===== config.mk =====
export PLATFORM = ihp-sg13g2
export DESIGN_NAME = serial_nibble_parity_rx_flat
export DESIGN_NICKNAME = d
export VERILOG_FILES = /design/src/rtl/serial_nibble_parity_rx_pkg.sv /design/src/rtl/serial_nibble_parity_rx_if.sv /design/src/rtl/serial_nibble_parity_rx_parity_calc.sv /design/src/rtl/serial_nibble_parity_rx.sv /design/src/flat_wrapper.sv
export SDC_FILE = /design/constraint.sdc
export NUM_CORES = 1
export LEC_CHECK = 0
export ABC_CLOCK_PERIOD_IN_PS = 1200
export BUFFER_PORTS_ARGS = -buffer_cell sg13g2_buf_4
export CAP_MARGIN = 20
export CORE_AREA = 30 30 93 96
export CTS_CLUSTER_DIAMETER = 100
export CTS_CLUSTER_SIZE = 6
export DETAILED_ROUTE_END_ITERATION = 7
export DIE_AREA = 0 0 123 126
export PLACE_DENSITY = 0.88
export SETUP_SLACK_MARGIN = 0.4
export SYNTH_ARGS = -nofsm -noshare
export SYNTH_HDL_FRONTEND = slang
export SYNTH_SLANG_ARGS = --single-unit

===== constraint.sdc =====
create_clock -name clk -period 1.2 [get_ports clk]
set_input_delay 0.18 -clock clk [delete_from_list [all_inputs] [get_ports clk]]
set_output_delay 0.18 -clock clk [all_outputs]
set_load 0.05 [all_outputs]

===== src/rtl/serial_nibble_parity_rx_pkg.sv =====
// Shared types and helpers for the serial nibble receiver and the XOR parity stage it feeds.
package serial_nibble_parity_rx_pkg;

  typedef enum logic [1:0] {
    IDLE = 2'd0,
    DATA = 2'd1,
    PAR  = 2'd2,
    STOP = 2'd3
  } state_e;

  localparam bit PARITY_EVEN = 1'b0;
  localparam bit PARITY_ODD  = 1'b1;

  // Widest vector parity_of accepts; narrower data is zero-extended, which leaves parity unchanged.
  localparam int MAX_DATA_BITS = 32;

  function automatic logic parity_of(input logic [MAX_DATA_BITS-1:0] v);
    return ^v;
  endfunction

endpackage


===== src/rtl/serial_nibble_parity_rx_if.sv =====
// Bit-time serial input and parallel nibble/status output of the receiver.
interface serial_nibble_parity_rx_if #(
  parameter int DATA_BITS = 4,
  parameter int ERR_CNT_W = 8
);
  logic                 bit_en;
  logic                 serial_in;
  logic [DATA_BITS-1:0] data_out;
  logic                 out_valid;
  logic                 parity_err;
  logic                 frame_err;
  logic                 busy;
  logic [ERR_CNT_W-1:0] err_cnt;

  modport master (
    output bit_en, serial_in,
    input  data_out, out_valid, parity_err, frame_err, busy, err_cnt
  );

  modport slave (
    input  bit_en, serial_in,
    output data_out, out_valid, parity_err, frame_err, busy, err_cnt
  );
endinterface


===== src/rtl/serial_nibble_parity_rx_parity_calc.sv =====
// Combinational parity check; shares parity_of with the downstream XOR stage so both agree.
module nibble_parity_calc
  import serial_nibble_parity_rx_pkg::*;
#(
  parameter int DATA_BITS  = 4,
  parameter bit ODD_PARITY = PARITY_EVEN
) (
  input  logic [DATA_BITS-1:0] data,
  input  logic                 par_bit,
  output logic                 err
);
  assign err = (parity_of(MAX_DATA_BITS'(data)) ^ par_bit) != ODD_PARITY;
endmodule


===== src/rtl/serial_nibble_parity_rx.sv =====
// Deserializes start/data(LSB-first)/parity/stop frames into a nibble with parity/framing flags.
module serial_nibble_parity_rx
  import serial_nibble_parity_rx_pkg::state_e, serial_nibble_parity_rx_pkg::IDLE,
         serial_nibble_parity_rx_pkg::DATA, serial_nibble_parity_rx_pkg::PAR,
         serial_nibble_parity_rx_pkg::STOP;
#(
  parameter int DATA_BITS  = 4,
  parameter bit PARITY_ODD = 1'b0,
  parameter int ERR_CNT_W  = 8
) (
  input  logic                      clk,
  input  logic                      rst_n,
  serial_nibble_parity_rx_if.slave  bus
);
  localparam int            CW       = $clog2(DATA_BITS + 1);
  localparam logic [CW-1:0] CNT_LAST = CW'(DATA_BITS - 1);

  state_e               state_q,   state_d;
  logic [DATA_BITS-1:0] shift_q,   shift_d;
  logic [CW-1:0]        cnt_q,     cnt_d;
  logic                 par_q,     par_d;
  logic [DATA_BITS-1:0] data_q,    data_d;
  logic                 valid_q,   valid_d;
  logic                 perr_q,    perr_d;
  logic                 ferr_q,    ferr_d;
  logic [ERR_CNT_W-1:0] err_cnt_q, err_cnt_d;
  logic                 calc_err;

  nibble_parity_calc #(
    .DATA_BITS  (DATA_BITS),
    .ODD_PARITY (PARITY_ODD)
  ) u_parity (
    .data    (shift_q),
    .par_bit (par_q),
    .err     (calc_err)
  );

  always_comb begin
    state_d   = state_q;
    shift_d   = shift_q;
    cnt_d     = cnt_q;
    par_d     = par_q;
    data_d    = data_q;
    valid_d   = 1'b0;
    perr_d    = perr_q;
    ferr_d    = ferr_q;
    err_cnt_d = err_cnt_q;
    if (bus.bit_en) begin
      case (state_q)
        IDLE: begin
          if (!bus.serial_in) begin
            state_d = DATA;
            cnt_d   = '0;
          end
        end
        DATA: begin
          // Shift in at the MSB so the first data bit lands in bit0 after DATA_BITS shifts.
          shift_d = {bus.serial_in, shift_q[DATA_BITS-1:1]};
          cnt_d   = cnt_q + 1'b1;
          if (cnt_q == CNT_LAST) state_d = PAR;
        end
        PAR: begin
          par_d   = bus.serial_in;
          state_d = STOP;
        end
        STOP: begin
          data_d  = shift_q;
          valid_d = 1'b1;
          perr_d  = calc_err;
          ferr_d  = ~bus.serial_in;
          if ((calc_err || !bus.serial_in) && err_cnt_q != '1)
            err_cnt_d = err_cnt_q + 1'b1;
          // A zero stop bit is consumed here; it never doubles as the next start bit.
          state_d = IDLE;
        end
        default: state_d = IDLE;
      endcase
    end
  end

  always_ff @(posedge clk or negedge rst_n) begin
    if (!rst_n) begin
      state_q   <= IDLE;
      shift_q   <= '0;
      cnt_q     <= '0;
      par_q     <= 1'b0;
      data_q    <= '0;
      valid_q   <= 1'b0;
      perr_q    <= 1'b0;
      ferr_q    <= 1'b0;
      err_cnt_q <= '0;
    end else begin
      state_q   <= state_d;
      shift_q   <= shift_d;
      cnt_q     <= cnt_d;
      par_q     <= par_d;
      data_q    <= data_d;
      valid_q   <= valid_d;
      perr_q    <= perr_d;
      ferr_q    <= ferr_d;
      err_cnt_q <= err_cnt_d;
    end
  end

  assign bus.data_out   = data_q;
  assign bus.out_valid  = valid_q;
  assign bus.parity_err = perr_q;
  assign bus.frame_err  = ferr_q;
  assign bus.busy       = (state_q != IDLE);
  assign bus.err_cnt    = err_cnt_q;

endmodule


===== src/flat_wrapper.sv =====
// flat-port wrapper written by rule: the top's interface ports become plain ports
module serial_nibble_parity_rx_flat import serial_nibble_parity_rx_pkg::state_e, serial_nibble_parity_rx_pkg::IDLE,
         serial_nibble_parity_rx_pkg::DATA, serial_nibble_parity_rx_pkg::PAR,
         serial_nibble_parity_rx_pkg::STOP;
#(
  parameter int DATA_BITS  = 4,
  parameter bit PARITY_ODD = 1'b0,
  parameter int ERR_CNT_W  = 8
)
  (clk, rst_n, bus_bit_en, bus_serial_in, bus_data_out, bus_out_valid, bus_parity_err, bus_frame_err, bus_busy, bus_err_cnt);
  serial_nibble_parity_rx_if #(.DATA_BITS(DATA_BITS), .ERR_CNT_W(ERR_CNT_W)) bus_i ();
  input  logic clk;
  input  logic rst_n;
  input wire logic [$bits(bus_i.bit_en)-1:0] bus_bit_en;
  input wire logic [$bits(bus_i.serial_in)-1:0] bus_serial_in;
  output wire logic [$bits(bus_i.data_out)-1:0] bus_data_out;
  output wire logic [$bits(bus_i.out_valid)-1:0] bus_out_valid;
  output wire logic [$bits(bus_i.parity_err)-1:0] bus_parity_err;
  output wire logic [$bits(bus_i.frame_err)-1:0] bus_frame_err;
  output wire logic [$bits(bus_i.busy)-1:0] bus_busy;
  output wire logic [$bits(bus_i.err_cnt)-1:0] bus_err_cnt;
  assign bus_i.bit_en = bus_bit_en;
  assign bus_i.serial_in = bus_serial_in;
  assign bus_data_out = bus_i.data_out;
  assign bus_out_valid = bus_i.out_valid;
  assign bus_parity_err = bus_i.parity_err;
  assign bus_frame_err = bus_i.frame_err;
  assign bus_busy = bus_i.busy;
  assign bus_err_cnt = bus_i.err_cnt;
  serial_nibble_parity_rx #(.DATA_BITS(DATA_BITS), .PARITY_ODD(PARITY_ODD), .ERR_CNT_W(ERR_CNT_W)) u_core (.clk(clk), .rst_n(rst_n), .bus(bus_i));
endmodule

===== ihp-sg13g2_excerpts/config.mk =====
# From ihp-sg13g2/config.mk (excerpt)
# A value set with ?= is a default, which the design's own settings replace.
export DONT_USE_CELLS += \
sg13g2_lgcp_1 \
sg13g2_sighold \
sg13g2_slgcp_1 \
sg13g2_dfrbp_2
export CORE_MARGIN ?= 17.5
export PLACE_DENSITY ?= 0.65
export MIN_ROUTING_LAYER    ?= Metal2
export MAX_ROUTING_LAYER    ?= Metal5

===== ihp-sg13g2_excerpts/tech.lef =====
# From ihp-sg13g2/lef/sg13g2_tech.lef (excerpt)
LAYER Metal2
  TYPE ROUTING ;
  DIRECTION VERTICAL ;
  PITCH 0.48 ;
  WIDTH 0.20 ;
END Metal2
LAYER Metal3
  TYPE ROUTING ;
  DIRECTION HORIZONTAL ;
  PITCH 0.42 ;
  WIDTH 0.20 ;
END Metal3
LAYER Metal4
  TYPE ROUTING ;
  DIRECTION VERTICAL ;
  PITCH 0.48 ;
  WIDTH 0.20 ;
END Metal4
LAYER Metal5
  TYPE ROUTING ;
  DIRECTION HORIZONTAL ;
  PITCH 0.42 ;
  WIDTH 0.20 ;
END Metal5
# From ihp-sg13g2/lef/sg13g2_stdcell.lef (excerpt)
SITE CoreSite
  CLASS CORE ;
  SIZE 0.48 BY 3.78 ;
END CoreSite

===== ihp-sg13g2_excerpts/setRC.tcl =====
# From ihp-sg13g2/setRC.tcl (excerpt)
# kohm/um and pF/um, for estimates until the routed wires are extracted.
set_layer_rc -layer Metal2 -resistance 2.53519E-03 -capacitance 1.69121E-04
set_layer_rc -layer Metal3 -resistance 1.54329E-03 -capacitance 1.82832E-04
set_layer_rc -layer Metal4 -resistance 6.31424E-04 -capacitance 1.66454E-04
set_layer_rc -layer Metal5 -resistance 6.84051E-04 -capacitance 8.57431E-05
set_wire_rc -signal -resistance 2.07259E-03 -capacitance 1.73072E-04
set_wire_rc -clock -resistance 2.48603E-03 -capacitance 1.44812E-04

===== ihp-sg13g2_excerpts/cells.lib =====
/* Parts of the Liberty data used for synthesis and timing (excerpt, values as in the source).
   Cells: for some kinds of gate, the type with the most instances after synthesis of run 1. It also
   covers part of the worst setup path after layout of run 1. Some of that path's arcs have their
   delay table, with only the index points near the path's slews and loads. Of an arc's conditions,
   only those that set its delay on the path are kept. The other tables are samples, cut to their
   first index points. Everything else is left out. */
/* ihp-sg13g2/lib/sg13g2_stdcell_typ_1p20V_25C.lib */
library (sg13g2_stdcell_typ_1p20V_25C) {
  delay_model : table_lookup;
  capacitive_load_unit (1,pf);
  leakage_power_unit : "1pW";
  time_unit : "1ns";
  voltage_unit : "1V";
  nom_temperature : 25;
  nom_voltage : 1.2;
  operating_conditions (sg13g2_stdcell_typ_1p20V_25C) {
    process : 1;
    temperature : 25;
    voltage : 1.2;
  }
  lu_table_template (TIMING_DELAY_7x7ds1) {
    variable_1 : input_net_transition;
    variable_2 : total_output_net_capacitance;
  }
  power_lut_template (passive_POWER_7x1ds1) {
    variable_1 : input_transition_time;
  }
  cell (sg13g2_dfrbpq_1) {
    area : 48.9888;
    cell_leakage_power : 510.516;
    pin (Q) {
      direction : "output";
      function : "IQ";
      max_capacitance : 0.3;
    }
    pin (CLK) {
      direction : "input";
      capacitance : 0.00276968;
      internal_power () {
        rise_power (passive_POWER_7x1ds1) {
          index_1 ("0.0186, 0.0966, 0.174");
          values ( \
            "0.0110468, 0.0106605, 0.0106869" \
          );
        }
      }
    }
    pin (D) {
      direction : "input";
      capacitance : 0.00141962;
    }
    pin (RESET_B) {
      direction : "input";
      capacitance : 0.00508666;
    }
    ff (IQ,IQN) {
      clear : "RESET_B'";
      clocked_on : "CLK";
      next_state : "D";
    }
  }
  cell (sg13g2_dfrbpq_2) {
    area : 50.8032;
    pin (Q) {
      direction : "output";
      function : "IQ";
      max_capacitance : 0.6;
      timing () {
        related_pin : "CLK";
        timing_sense : non_unate;
        timing_type : rising_edge;
        cell_rise (TIMING_DELAY_7x7ds1) {
          index_1 ("0.0186, 0.0966");
          index_2 ("0.001, 0.0468");
          values ( \
            "0.167479, 0.239245", \
            "0.205028, 0.276785" \
          );
        }
      }
    }
    pin (CLK) {
      direction : "input";
      capacitance : 0.00277906;
    }
    pin (D) {
      direction : "input";
      capacitance : 0.00142328;
    }
    pin (RESET_B) {
      direction : "input";
      capacitance : 0.00513072;
    }
    ff (IQ,IQN) {
      clear : "RESET_B'";
      clocked_on : "CLK";
      next_state : "D";
    }
  }
  cell (sg13g2_mux2_1) {
    area : 18.144;
    cell_leakage_power : 246.339;
    pin (X) {
      direction : "output";
      function : "(!S*A0)+(S*A1)";
      max_capacitance : 0.3;
      timing () {
        related_pin : "S";
        timing_sense : negative_unate;
        timing_type : combinational;
        when : "(A0 * !A1)";
        cell_fall (TIMING_DELAY_7x7ds1) {
          index_1 ("0.0186, 0.0966");
          index_2 ("0.001, 0.0234");
          values ( \
            "0.138607, 0.204684", \
            "0.171992, 0.237997" \
          );
        }
      }
    }
    pin (A0) {
      direction : "input";
      capacitance : 0.00278055;
    }
    pin (A1) {
      direction : "input";
      capacitance : 0.00288461;
    }
    pin (S) {
      direction : "input";
      capacitance : 0.00505031;
    }
  }
  cell (sg13g2_nand2_1) {
    area : 7.2576;
    cell_leakage_power : 81.2456;
    pin (Y) {
      direction : "output";
      function : "!(A*B)";
      max_capacitance : 0.3;
    }
    pin (A) {
      direction : "input";
      capacitance : 0.00288593;
    }
    pin (B) {
      direction : "input";
      capacitance : 0.00297812;
    }
  }
  cell (sg13g2_nand3_1) {
    area : 9.072;
    pin (Y) {
      direction : "output";
      function : "!(A*B*C)";
      max_capacitance : 0.3;
      timing () {
        related_pin : "A";
        timing_sense : negative_unate;
        timing_type : combinational;
        cell_rise (TIMING_DELAY_7x7ds1) {
          index_1 ("0.0186, 0.0966");
          index_2 ("0.001, 0.0234, 0.039");
          values ( \
            "0.0256186, 0.0893872, 0.132626", \
            "0.0492942, 0.132368, 0.176997" \
          );
        }
      }
    }
    pin (A) {
      direction : "input";
      capacitance : 0.00287977;
    }
    pin (B) {
      direction : "input";
      capacitance : 0.00300949;
    }
    pin (C) {
      direction : "input";
      capacitance : 0.00297917;
    }
  }
  cell (sg13g2_o21ai_1) {
    area : 9.072;
    cell_leakage_power : 126.64;
    pin (Y) {
      direction : "output";
      function : "!((A1+A2)*B1)";
      max_capacitance : 0.3;
    }
    pin (A1) {
      direction : "input";
      capacitance : 0.00337155;
    }
    pin (A2) {
      direction : "input";
      capacitance : 0.0033406;
    }
    pin (B1) {
      direction : "input";
      capacitance : 0.00320963;
    }
  }
  cell (sg13g2_xor2_1) {
    area : 14.5152;
    pin (X) {
      direction : "output";
      function : "(A^B)";
      max_capacitance : 0.3;
      timing () {
        related_pin : "A";
        timing_sense : positive_unate;
        timing_type : combinational;
        when : "!B";
        cell_rise (TIMING_DELAY_7x7ds1) {
          index_1 ("0.0186, 0.0966");
          index_2 ("0.001, 0.0234, 0.039");
          values ( \
            "0.0718354, 0.20564, 0.296091", \
            "0.108702, 0.241829, 0.332504" \
          );
        }
      }
    }
    pin (A) {
      direction : "input";
      capacitance : 0.00574527;
    }
    pin (B) {
      direction : "input";
      capacitance : 0.00513561;
    }
  }
}

---- Cells and area after synthesis of run 1, for the excerpt's cell types ----
instances and area
  cell                           number  area (um2)
  dfrbpq_1                       25      1224.7
  nand2_1                        15      108.9
  o21ai_1                        12      108.9
  mux2_1                         8       145.2
  nand3_1                        6       54.4
  xor2_1                         2       29.0
  types not in the excerpt (17)  36      431.8
  total                          104     2102.8

---- Slew, load and delay along the final worst setup path of run 1 ----
Extracted parasitics: loads include the wires, and delays are computed at the effective capacitance, not at the whole load.
start of the path
  path kind ............................... register -> register
  launch clock arrival .................... 0.2049 ns
arcs
  cell      timing arc  edge in and out  input wire delay (ns)  input slew (ns)  load (pF)  cell delay (ns)
  dfrbpq_2  CLK to Q    rise to rise     0.0000                 0.0793           0.0122     0.2143
  xor2_1    A to X      rise to rise     0.0001                 0.0386           0.0093     0.1309
  buf_2     A to X      rise to rise     0.0001                 0.1018           0.0125     0.1129
  nand2_1   B to Y      rise to fall     0.0003                 0.0390           0.0036     0.0528
  mux2_2    A1 to X     fall to fall     0.0000                 0.0346           0.0309     0.1813
  nand3_1   A to Y      fall to rise     0.0008                 0.0801           0.0079     0.0685
  mux2_1    S to X      rise to fall     0.0001                 0.0546           0.0030     0.1598
end of the path
  arrival time ............................ 1.1269 ns
  required time ........................... 1.2874 ns
  slack ................................... 0.1605 ns

==> run_results.csv, run 1 <==
group,metric,value,unit
outcome,outcome,"finished, final reports clean",
synthesis,synth.most_common_cell,"dfrbpq_1",
route,ant_nets,0,
timing,fmax,962,MHz
cts,clk_path_buf_depth,2,
synthesis,synth_compound_gate_area_share,7.24,%
synthesis,synthMuxAreaShare,9.75,%
route,metal3_length,1710,um
cts,cts_hold_buf,0,
critical_path,cp_slowest_cell,"dfrbpq_2",
power_and_ir_drop,power_density,1170,nW/um^2
critical_path,setup.worst_path.class,"reg -> reg",
route,drt_iter0_drc,80,
layout,multi_input_area,818,um^2
die,core,4010,um^2
route,drc,0,
power_and_ir_drop,power.internal,0.00223,W
synthesis,yosysWarnings,1,
timing,drv_fanout,0,
hold_path,min_path_type,"in -> reg",
critical_path,crit_chain,"xor2_1 > buf_2 > nand2_1 > mux2_2 > nand3_1 > mux2_1",
layout,stdcell_area,2730,um^2
timing,max_slew_margin,91.2,%
grt,grt_pass1_wl,6010,um
route,drt_first_pass_iters,4,
layout,seq_area,1250,um^2
critical_path,cp-start-kind,"flop",
route,num_vias,959,
cts,clock_sinks,25,
placed_design,routabilityCongestion,0.512,
power_and_ir_drop,p_comb_share,40.0,%
power_and_ir_drop,seqPwrFrac,51.7,%
cts,cts_tree,"done",
die,tap_cells,0,
placed_design,port_buffers,19,
synthesis,netlist.area_leader.share,58.2,%
timing,rsz0062_at_grt,"yes",
grt,overflow,0,
timing,fin_skew,0.0110,ns
die,dieWidth,123,um
cts,root_buffer,"buf_2",
grt,grt_pass1_vias,885,
synthesis,synthTopCellsByArea,"dfrbpq_1 58%, mux2_1 6.9%, nand2_1 5.2%",
route,routed_via_density,6.07,
die,die_y,126,um
timing,slew_viol_final,0,
timing,final.min_clock_period,1.04,ns
route,wl_per_cell,25.8,um
power_and_ir_drop,p_leak,102,nW
cts,clock_latency,0.20,ns
timing,final_hold_viol_count,0,
timing,holdWs,0.154,ns
power_and_ir_drop,switching_share,30.2,%
grt,grt_use_total,3.55,%
timing,timing.final.crit_share,86.6,%
route,route.final.wire_length,4080,um
critical_path,arrival,1.13,ns
timing,tightestPinTransition,0.222,ns
synthesis,syn-instance-count,104,
die,start_util,52.4,%
synthesis,synth_xor_area_share,5.52,%
power_and_ir_drop,switchingPower,0.000966,W
synthesis,post_synth_num_cell_types,23,
timing,setup_viol,0,
synthesis,synth_comb_area_leader,"simple AND/OR/NAND/NOR gates",
synthesis,synth_nets,108,
synthesis,yosys-top-cells-count,"25 x dfrbpq_1, 15 x nand2_1, 12 x o21ai_1, 8 x mux2_1",
cts,htreeDepth,2,
synthesis,syn_area,2100,um^2
synthesis,synthSimpleGateAreaFrac,15.6,%
route,wl_metal4,233,um
power_and_ir_drop,p_clk_share,8.3,%
synthesis,synth_largest_area_cell,"dfrbpq_1",
power_and_ir_drop,ir_drop,0.00890,V
placed_design,dpl.hpwl,2860,um
synthesis,synthFlopType,"dfrbpq_1",
layout,nets,161,
placed_design,place_area,2390,um^2
synthesis,yosys_register_bits,25,
cts,path_clk_slew,0.08,ns
grt,grt_max_degree,9,
grt,antenna_found_initial,0,
die,fp-row-count,17,
cts,numCtsBuffers,5,
synthesis,ys_seq_area_share,58.2,%
layout,layout-drive-gt1-share,33.5,%
critical_path,crit_required,1.29,ns
flow_run,max_cap_viol_count,0,
timing,tns,0,ns
layout,n_antenna_cell,0,
route,wl_metal2,2140,um
critical_path,max_stage_delay,0.21,ns
die,die_area,15500,um^2
critical_path,crit_fanout,8,
die,ios,20,
layout,area_growth,29.8,%
layout,n_fill_cell,180,
synthesis,postSynthAreaPerCell,20.2,um^2
critical_path,critPathCaptureType,"flop",
-- layout make-up --
class | count | area share (%)
clock inverter | 3 | 0.598
inverter | 5 | 1.06
timing repair buffer | 48 | 20.9
sequential | 25 | 45.8
multi-input combinational | 72 | 30.0
clock buffer | 5 | 1.66
-- registers in the layout, summed over array words and instances (netlist names) --
| register | cells |
|---|---|
| u_core.bus.parity_err | 1 |
| u_core.state_q | 2 |
| u_core.bus.err_cnt | 8 |
| u_core.shift_q | 4 |
| u_core.par_q | 1 |
| u_core.bus.data_out | 4 |
| u_core.bus.out_valid | 1 |
| u_core.cnt_q | 3 |
| u_core.bus.frame_err | 1 |
-- worst max-delay path: cells and delay by family (launching register included) --
family	cells	cell delay [ns]
buffers and inverters	1	0.11
flip-flops	1	0.21
AND/OR/NAND/NOR	2	0.12
XOR/XNOR	1	0.13
multiplexers	2	0.34
-- path summary, 6_finish.rpt --
kind / to / slack, ns / from / cells past startpoint
min in group asynchronous: u_core.state_q[1]$_DFFE_PN0P_ / 0.19 / rst_n / 1
worst max-delay path: u_core.bus.err_cnt[4]$_DFFE_PN0P_ / 0.16 / u_core.shift_q[1]$_DFFE_PN0P_ / 6
worst min register to register: u_core.bus.parity_err$_DFFE_PN0P_ / 0.30 / u_core.bus.parity_err$_DFFE_PN0P_ / 2
worst max register to register: u_core.bus.err_cnt[4]$_DFFE_PN0P_ / 0.16 / u_core.shift_q[1]$_DFFE_PN0P_ / 6
max in group asynchronous: u_core.bus.err_cnt[6]$_DFFE_PN0P_ / 0.72 / rst_n / 2
worst min-delay path: u_core.bus.frame_err$_DFFE_PN0P_ / 0.15 / bus_serial_in / 2
-- logic make-up after synthesis --
family                 Yosys count
AO/OA/AOI/OAI                   16
flip-flops                      25
AND/OR/NAND/NOR                 37
XOR/XNOR                         8
multiplexers                    11
buffers and inverters            7
-- timing repair --
item                                    4_1_cts  5_1_grt
pin swaps                                     8       12
endpoints found under the setup margin       23       28
resized for setup                            10       11
setup buffers                                15        9
-- through the flow --
stage / instances / power (W) / setup slack, ns / utilization (%)
5_1_grt: 158 / 0.00335 / 0.0710 / 68.1
3_3_place_gp: 126 / 0.00255 / 0.181 / 59.5
4_1_cts: 149 / 0.00308 / 0.178 / 65.2
3_5_place_dp: 126 / 0.00260 / 0.119 / 59.5
6_report: 158 / 0.00320 / 0.161 / 68.1
2_1_floorplan: 104 / 0.00232 / 0.196 / -
-- layer usage --
metal	global-route usage, %	part of all wire, %
Metal4	0	5.7
Metal3	5.31	42
Metal5	0	0
Metal2	9.41	52
-- cells in the final DEF, fill, tap and decap left out --
master and instances:
a21o_1 1, a21oi_2 1, a22oi_1 2, and2_1 2
and3_2 1, and4_1 2, buf_1 23, buf_2 6
buf_4 19, buf_8 5, dfrbpq_1 11, dfrbpq_2 14
inv_1 7, inv_2 1, mux2_1 8, mux2_2 3
nand2_1 13, nand2_2 2, nand2b_1 3, nand3_1 6
nand3b_1 1, nand4_1 2, nor2_1 1, nor2b_1 1
nor2b_2 1, o21ai_1 12, or2_1 2, xnor2_1 6
xor2_1 2
-- power groups by stage --
stage	sequential, W	combinational [W]	clock, W
3_5_place_dp	0.00168	0.000918	0
4_1_cts	0.00165	0.00117	0.000269
2_1_floorplan	0.00180	0.000523	0
6_report	0.00165	0.00128	0.000264
3_3_place_gp	0.00167	0.000884	0
5_1_grt	0.00167	0.00137	0.000302
(Power assumes the default switching activity.)
==> inputs of run 2 (changes only) <==
--- a/config.mk
+++ b/config.mk
@@ -5,7 +5,7 @@
 export SDC_FILE = /design/constraint.sdc
 export NUM_CORES = 1
 export LEC_CHECK = 0
-export ABC_CLOCK_PERIOD_IN_PS = 1200
+export ABC_CLOCK_PERIOD_IN_PS = 1000
 export BUFFER_PORTS_ARGS = -buffer_cell sg13g2_buf_4
 export CAP_MARGIN = 20
 export CORE_AREA = 30 30 93 96
==> constraint.sdc (replaced) <==
create_clock -name clk -period 1 [get_ports clk]
set_input_delay 0.15 -clock clk [delete_from_list [all_inputs] [get_ports clk]]
set_output_delay 0.15 -clock clk [all_outputs]
set_load 0.05 [all_outputs]
==> run_results.csv, run 2 (synthesized netlist as in run 1, its figures left out) <==
group,metric,value,unit
outcome,outcome,"finished, violations left",
outcome,failed_checks,"negative setup slack",
route,metal3_length,1710,um
layout,nets,167,
critical_path,setup.worst_path.start,"u_core.shift_q[0]$_DFFE_PN0P_",
critical_path,arrival,1.20,ns
layout,multi_input_area,838,um^2
timing,fin_ws,-0.110,ns
die,die_y,126,um
hold_path,hp-start,"bus_serial_in",
layout,n_antenna_cell,0,
die,start_util,52.4,%
timing,tightestPinTransition,0.233,ns
placed_design,port_buffers,19,
cts,clock_latency,0.21,ns
grt,grt_pass1_vias,970,
power_and_ir_drop,power.internal,0.00294,W
critical_path,cp-start-kind,"flop",
grt,antenna_found_initial,0,
placed_design,place_area,2490,um^2
die,tap_cells,0,
placed_design,routabilityCongestion,0.498,
route,wl_metal4,228,um
timing,drv_fanout,0,
timing,holdWs,0.103,ns
placed_design,dpl.hpwl,2910,um
critical_path,crit_fanout,8,
cts,clock_sinks,25,
grt,grt_use_total,4.04,%
die,die_area,15500,um^2
route,drt_iter0_drc,70,
hold_path,min_path_type,"in -> reg",
cts,root_buffer,"buf_2",
critical_path,crit_chain,"xnor2_1 > xnor2_1 > mux2_2 > buf_1 > nand3_1 > xnor2_1",
power_and_ir_drop,ir_drop,0.0395,V
layout,n_fill_cell,161,
route,routed_via_density,5.95,
route,ant_nets,0,
critical_path,setup.worst_path.class,"reg -> reg",
die,fp-row-count,17,
critical_path,cp_slowest_cell,"mux2_2",
critical_path,worstReg2RegStart,"u_core.shift_q[0]$_DFFE_PN0P_",
layout,layout-drive-gt1-share,44.5,%
power_and_ir_drop,switching_share,29.4,%
die,dieWidth,123,um
timing,slew_viol_final,0,
critical_path,max_stage_delay,0.22,ns
timing,fin_skew,0.00451,ns
power_and_ir_drop,p_comb_share,44.0,%
timing,rsz0062_at_grt,"yes",
grt,grt_max_degree,9,
cts,cts_tree,"done",
power_and_ir_drop,power_density,1340,nW/um^2
cts,htreeDepth,2,
layout,final_common_cell,"buf_8",
critical_path,crit_required,1.09,ns
timing,final_hold_viol_count,0,
layout,stdcell_area,3120,um^2
power_and_ir_drop,finalPower,0.00417,W
timing,max_slew_margin,90.7,%
timing,final.min_clock_period,1.11,ns
route,num_vias,976,
layout,utilization,77.7,%
cts,clk_path_buf_depth,2,
die,ios,20,
die,core,4010,um^2
timing,timing.final.crit_share,111,%
layout,seq_area,1260,um^2
route,drt_first_pass_iters,4,
timing,fmax,901,MHz
power_and_ir_drop,p_leak,89.4,nW
route,wl_metal2,2760,um
cts,path_clk_slew,0.08,ns
critical_path,path_common_cell,"xnor2_1",
power_and_ir_drop,switchingPower,0.00123,W
grt,grt_pass1_wl,6700,um
route,wl_per_cell,28.6,um
layout,area_growth,48.2,%
layout,layout_common_cells,"23 x buf_8, 22 x buf_1, 21 x dfrbpq_2",
route,drc,0,
flow_run,max_cap_viol_count,0,
layout,largest_register_ffs,8,
cts,cts_hold_buf,0,
critical_path,critPathCaptureType,"flop",
timing,setup_viol,7,
power_and_ir_drop,seqPwrFrac,48.1,%
power_and_ir_drop,p_clk_share,7.9,%
route,route.final.wire_length,4690,um
grt,overflow,0,
cts,numCtsBuffers,5,
==> run 2: cell types whose count changed in the layout (fill, tap and decap cells not counted), moves of 3 or more <==
cell / previous run / this run
buf_8: 5 / 23
buf_4: 19 / 4
dfrbpq_1: 11 / 4
dfrbpq_2: 14 / 21
buf_16: 0 / 3
nand2_1: 13 / 10
nand2_2: 2 / 5
==> run 2: worst paths after layout <==
path	to	slack, ns	depth (start not counted)
min	u_core.bus.frame_err$_DFFE_PN0P_	0.10	2
max in group asynchronous	u_core.bus.data_out[2]$_DFFE_PN0P_	0.57	2
min reg2reg	u_core.par_q$_DFFE_PN0P_	0.31	2
max reg2reg	u_core.bus.err_cnt[1]$_DFFE_PN0P_	-0.11	6
max	u_core.bus.err_cnt[1]$_DFFE_PN0P_	-0.11	6
min in group asynchronous	u_core.bus.data_out[3]$_DFFE_PN0P_	0.14	1
==> run 2: area by class of cell <==
class	count	area share [%]
clock buffer	5	1.46
clock inverter	3	0.524
timing repair buffer	54	29.3
inverter	5	1.28
multi-input combinational	72	26.9
sequential	25	40.5
==> run 2: critical path: cells and delay by family (launching register included) <==
| kind | cells | cell delay (ns) |
|---|---|---|
| mux | 1 | 0.22 |
| xor+xnor | 3 | 0.37 |
| flops | 1 | 0.21 |
| simple gates | 1 | 0.10 |
| buf+inv | 1 | 0.10 |
==> run 2: stage by stage <==
step                setup slack (ns)  instances  setup TNS, ns
floorplan                   -0.00387        104       -0.00387
global placement             0.00574        136              0
detailed placement           -0.0495        136         -0.190
CTS                          -0.0365        160         -0.139
global route                  -0.166        164          -1.00
finish                        -0.110        164         -0.521
==> run 2: power groups by stage <==
| stage | logic, W | registers, W | clock network (W) |
|---|---|---|---|
| floorplan | 0.000642 | 0.00217 | 0 |
| global placement | 0.00120 | 0.00196 | 0 |
| detailed placement | 0.00125 | 0.00198 | 0 |
| CTS | 0.00170 | 0.00199 | 0.000328 |
| global route | 0.00195 | 0.00202 | 0.000357 |
| finish | 0.00183 | 0.00201 | 0.000328 |
==> run 2: metal layers <==
layer   global-route usage, %  share of wire [%]
Metal2                   11.2                 59
Metal3                   5.65                 36
Metal4                      0                4.9
Metal5                      0                  0
==> run 2: timing repair <==
action / in CTS / in global routing
resized for setup: 46 / 14
setup buffers: 16 / 4
gates cloned: 0 / 0
pin swaps: 15 / 13
setup endpoints to repair: 41 / 41
==> inputs of run 3 (changes only) <==
--- a/config.mk
+++ b/config.mk
@@ -8,12 +8,12 @@
 export ABC_CLOCK_PERIOD_IN_PS = 1000
 export BUFFER_PORTS_ARGS = -buffer_cell sg13g2_buf_4
 export CAP_MARGIN = 20
-export CORE_AREA = 30 30 93 96
+export CORE_MARGIN = 30
+export CORE_UTILIZATION = 45
 export CTS_CLUSTER_DIAMETER = 100
 export CTS_CLUSTER_SIZE = 6
 export DETAILED_ROUTE_END_ITERATION = 7
-export DIE_AREA = 0 0 123 126
-export PLACE_DENSITY = 0.88
+export PLACE_DENSITY = 0.76
 export SETUP_SLACK_MARGIN = 0.4
 export SYNTH_ARGS = -nofsm -noshare
 export SYNTH_HDL_FRONTEND = slang
==> run_results.csv, run 3 (synthesized netlist as in run 1, its figures left out) <==
group,metric,value,unit
outcome,outcome,"finished, violations left",
outcome,failed_checks,"negative setup slack",
placed_design,routabilityCongestion,0.484,
cts,root_buffer,"buf_2",
critical_path,r2r_setup_slack,-0.08,ns
placed_design,pre_cts_ws,-0.0109,ns
timing,drv_fanout,0,
layout,nets,176,
grt,grt_max_degree,9,
flow_run,max_cap_viol_count,0,
route,num_vias,1031,
cts,htreeDepth,2,
grt,overflow,0,
timing,final_hold_viol_count,0,
critical_path,worstReg2RegStart,"u_core.shift_q[0]$_DFFE_PN0P_",
hold_path,hp-start,"bus_serial_in",
route,route.final.wire_length,4380,um
critical_path,r2r-end,"u_core.bus.err_cnt[5]$_DFFE_PN0P_",
timing,max_slew_margin,91.1,%
critical_path,rr_worst_depth,5,
placed_design,port_buffers,19,
critical_path,critPathCaptureType,"flop",
timing,rsz0062_at_grt,"yes",
die,fp-row-count,18,
hold_path,min_path_type,"in -> reg",
route,ant_nets,0,
hold_path,min_to,"u_core.bus.frame_err$_DFFE_PN0P_",
grt,grt_use_total,3.48,%
die,ios,20,
timing,fin_ws,-0.0803,ns
layout,n_fill_cell,209,
cts,clock_sinks,25,
timing,tightestPinTransition,0.222,ns
cts,clk_path_buf_depth,2,
power_and_ir_drop,ir_drop,0.00722,V
cts,numCtsBuffers,5,
layout,largest_register_ffs,8,
layout,area_growth,53.1,%
power_and_ir_drop,power_density,1320,nW/um^2
die,die_area,16500,um^2
layout,layout-drive-gt1-share,39.3,%
critical_path,cp-start-kind,"flop",
die,die_y,128,um
layout,final_common_cell,"buf_1",
timing,setup_viol,9,
critical_path,crit_required,1.09,ns
power_and_ir_drop,p_leak,120,nW
critical_path,crit_fanout,8,
timing,fin_skew,0.00520,ns
route,drc,0,
critical_path,arrival,1.17,ns
placed_design,dpl.hpwl,2770,um
critical_path,setup.worst_path.class,"reg -> reg",
hold_path,holdPathStages,2,
route,drt_first_pass_iters,4,
layout,utilization,69.9,%
timing,final.min_clock_period,1.08,ns
timing,fmax,926,MHz
route,routed_via_density,5.96,
power_and_ir_drop,finalPower,0.00427,W
cts,path_clk_slew,0.07,ns
die,core,4600,um^2
die,start_util,45.7,%
cts,clock_latency,0.21,ns
route,wl_per_cell,25.3,um
route,drt_iter0_drc,71,
grt,antenna_found_initial,0,
die,tap_cells,0,
timing,timing.final.crit_share,108,%
grt,grt_pass1_wl,6140,um
layout,n_antenna_cell,0,
die,dieWidth,128,um
layout,layout_common_cells,"30 x buf_1, 22 x buf_8, 20 x dfrbpq_2",
timing,slew_viol_final,0,
grt,grt_pass1_vias,947,
cts,cts_tree,"done",
-- run 3: cell types whose count changed in the layout (fill, tap and decap cells not counted), sizes merged --
cell	before	now
buf	59	68
-- run 3: power breakdown --
group	switching, W	total [W]	internal (W)
sequential	0.000179	0.00200	0.00183
combinational	0.000839	0.00194	0.00111
clock	0.000207	0.000317	0.000109
total	0.00122	0.00427	0.00304
-- run 3: worst max path at each step --
stage                                      start                                 to  slack, ns  cells past startpoint
6_report           u_core.shift_q[0]$_DFFE_PN0P_  u_core.bus.err_cnt[5]$_DFFE_PN0P_      -0.08                      5
3_5_place_dp       u_core.shift_q[0]$_DFFE_PN0P_  u_core.bus.err_cnt[5]$_DFFE_PN0P_      -0.01                      5
4_1_cts            u_core.shift_q[3]$_DFFE_PN0P_  u_core.bus.err_cnt[5]$_DFFE_PN0P_      -0.03                      5
5_1_grt            u_core.shift_q[3]$_DFFE_PN0P_  u_core.bus.err_cnt[5]$_DFFE_PN0P_      -0.12                      5
3_3_place_gp       u_core.shift_q[0]$_DFFE_PN0P_  u_core.bus.err_cnt[5]$_DFFE_PN0P_       0.02                      5
2_1_floorplan  u_core.bus.err_cnt[2]$_DFFE_PN0P_  u_core.bus.err_cnt[3]$_DFFE_PN0P_     -0.004                      5
-- run 3: routing by layer --
layer,global-route usage (%),up-vias,routed length [um]
Metal2,8.83,485,2430
Metal3,5.47,32,1820
Metal1,-,514,-
Metal5,0,-,0
Metal4,0,0,118
-- run 3: what timing repair did --
action / in CTS / in global routing
setup buffers: 20 / 11
hold buffers: 0 / 0
endpoints found under the setup margin: 41 / 41
pin swaps: 14 / 10
gates resized for setup: 50 / 7
-- run 3: worst max-delay path, cell delays in order, from the launching register on --
cell	delay (ns)
dfrbpq_2	0.21
xnor2_1	0.10
xnor2_1	0.12
mux2_2	0.20
nand4_1	0.16
mux2_1	0.18
-- run 3: per-stage QoR --
step	hold slack, ns	instance area (um^2)	std cells	setup TNS (ns)
2_1_floorplan	0.231	2150	104	-0.00387
3_3_place_gp	0.271	2490	134	0
3_5_place_dp	0.277	2490	134	-0.0109
4_1_cts	0.115	3080	162	-0.0407
5_1_grt	0.103	3220	173	-0.666
6_report	0.122	3220	173	-0.182
-- run 3: cell type report --
type,instances,area [um^2],share of cell area [%]
clock inverter,3,16.3,0.507
inverter,5,39.9,1.24
multi-input combinational,72,824,25.6
timing repair buffer,63,1030,32.1
clock buffer,5,45.4,1.41
sequential,25,1260,39.2
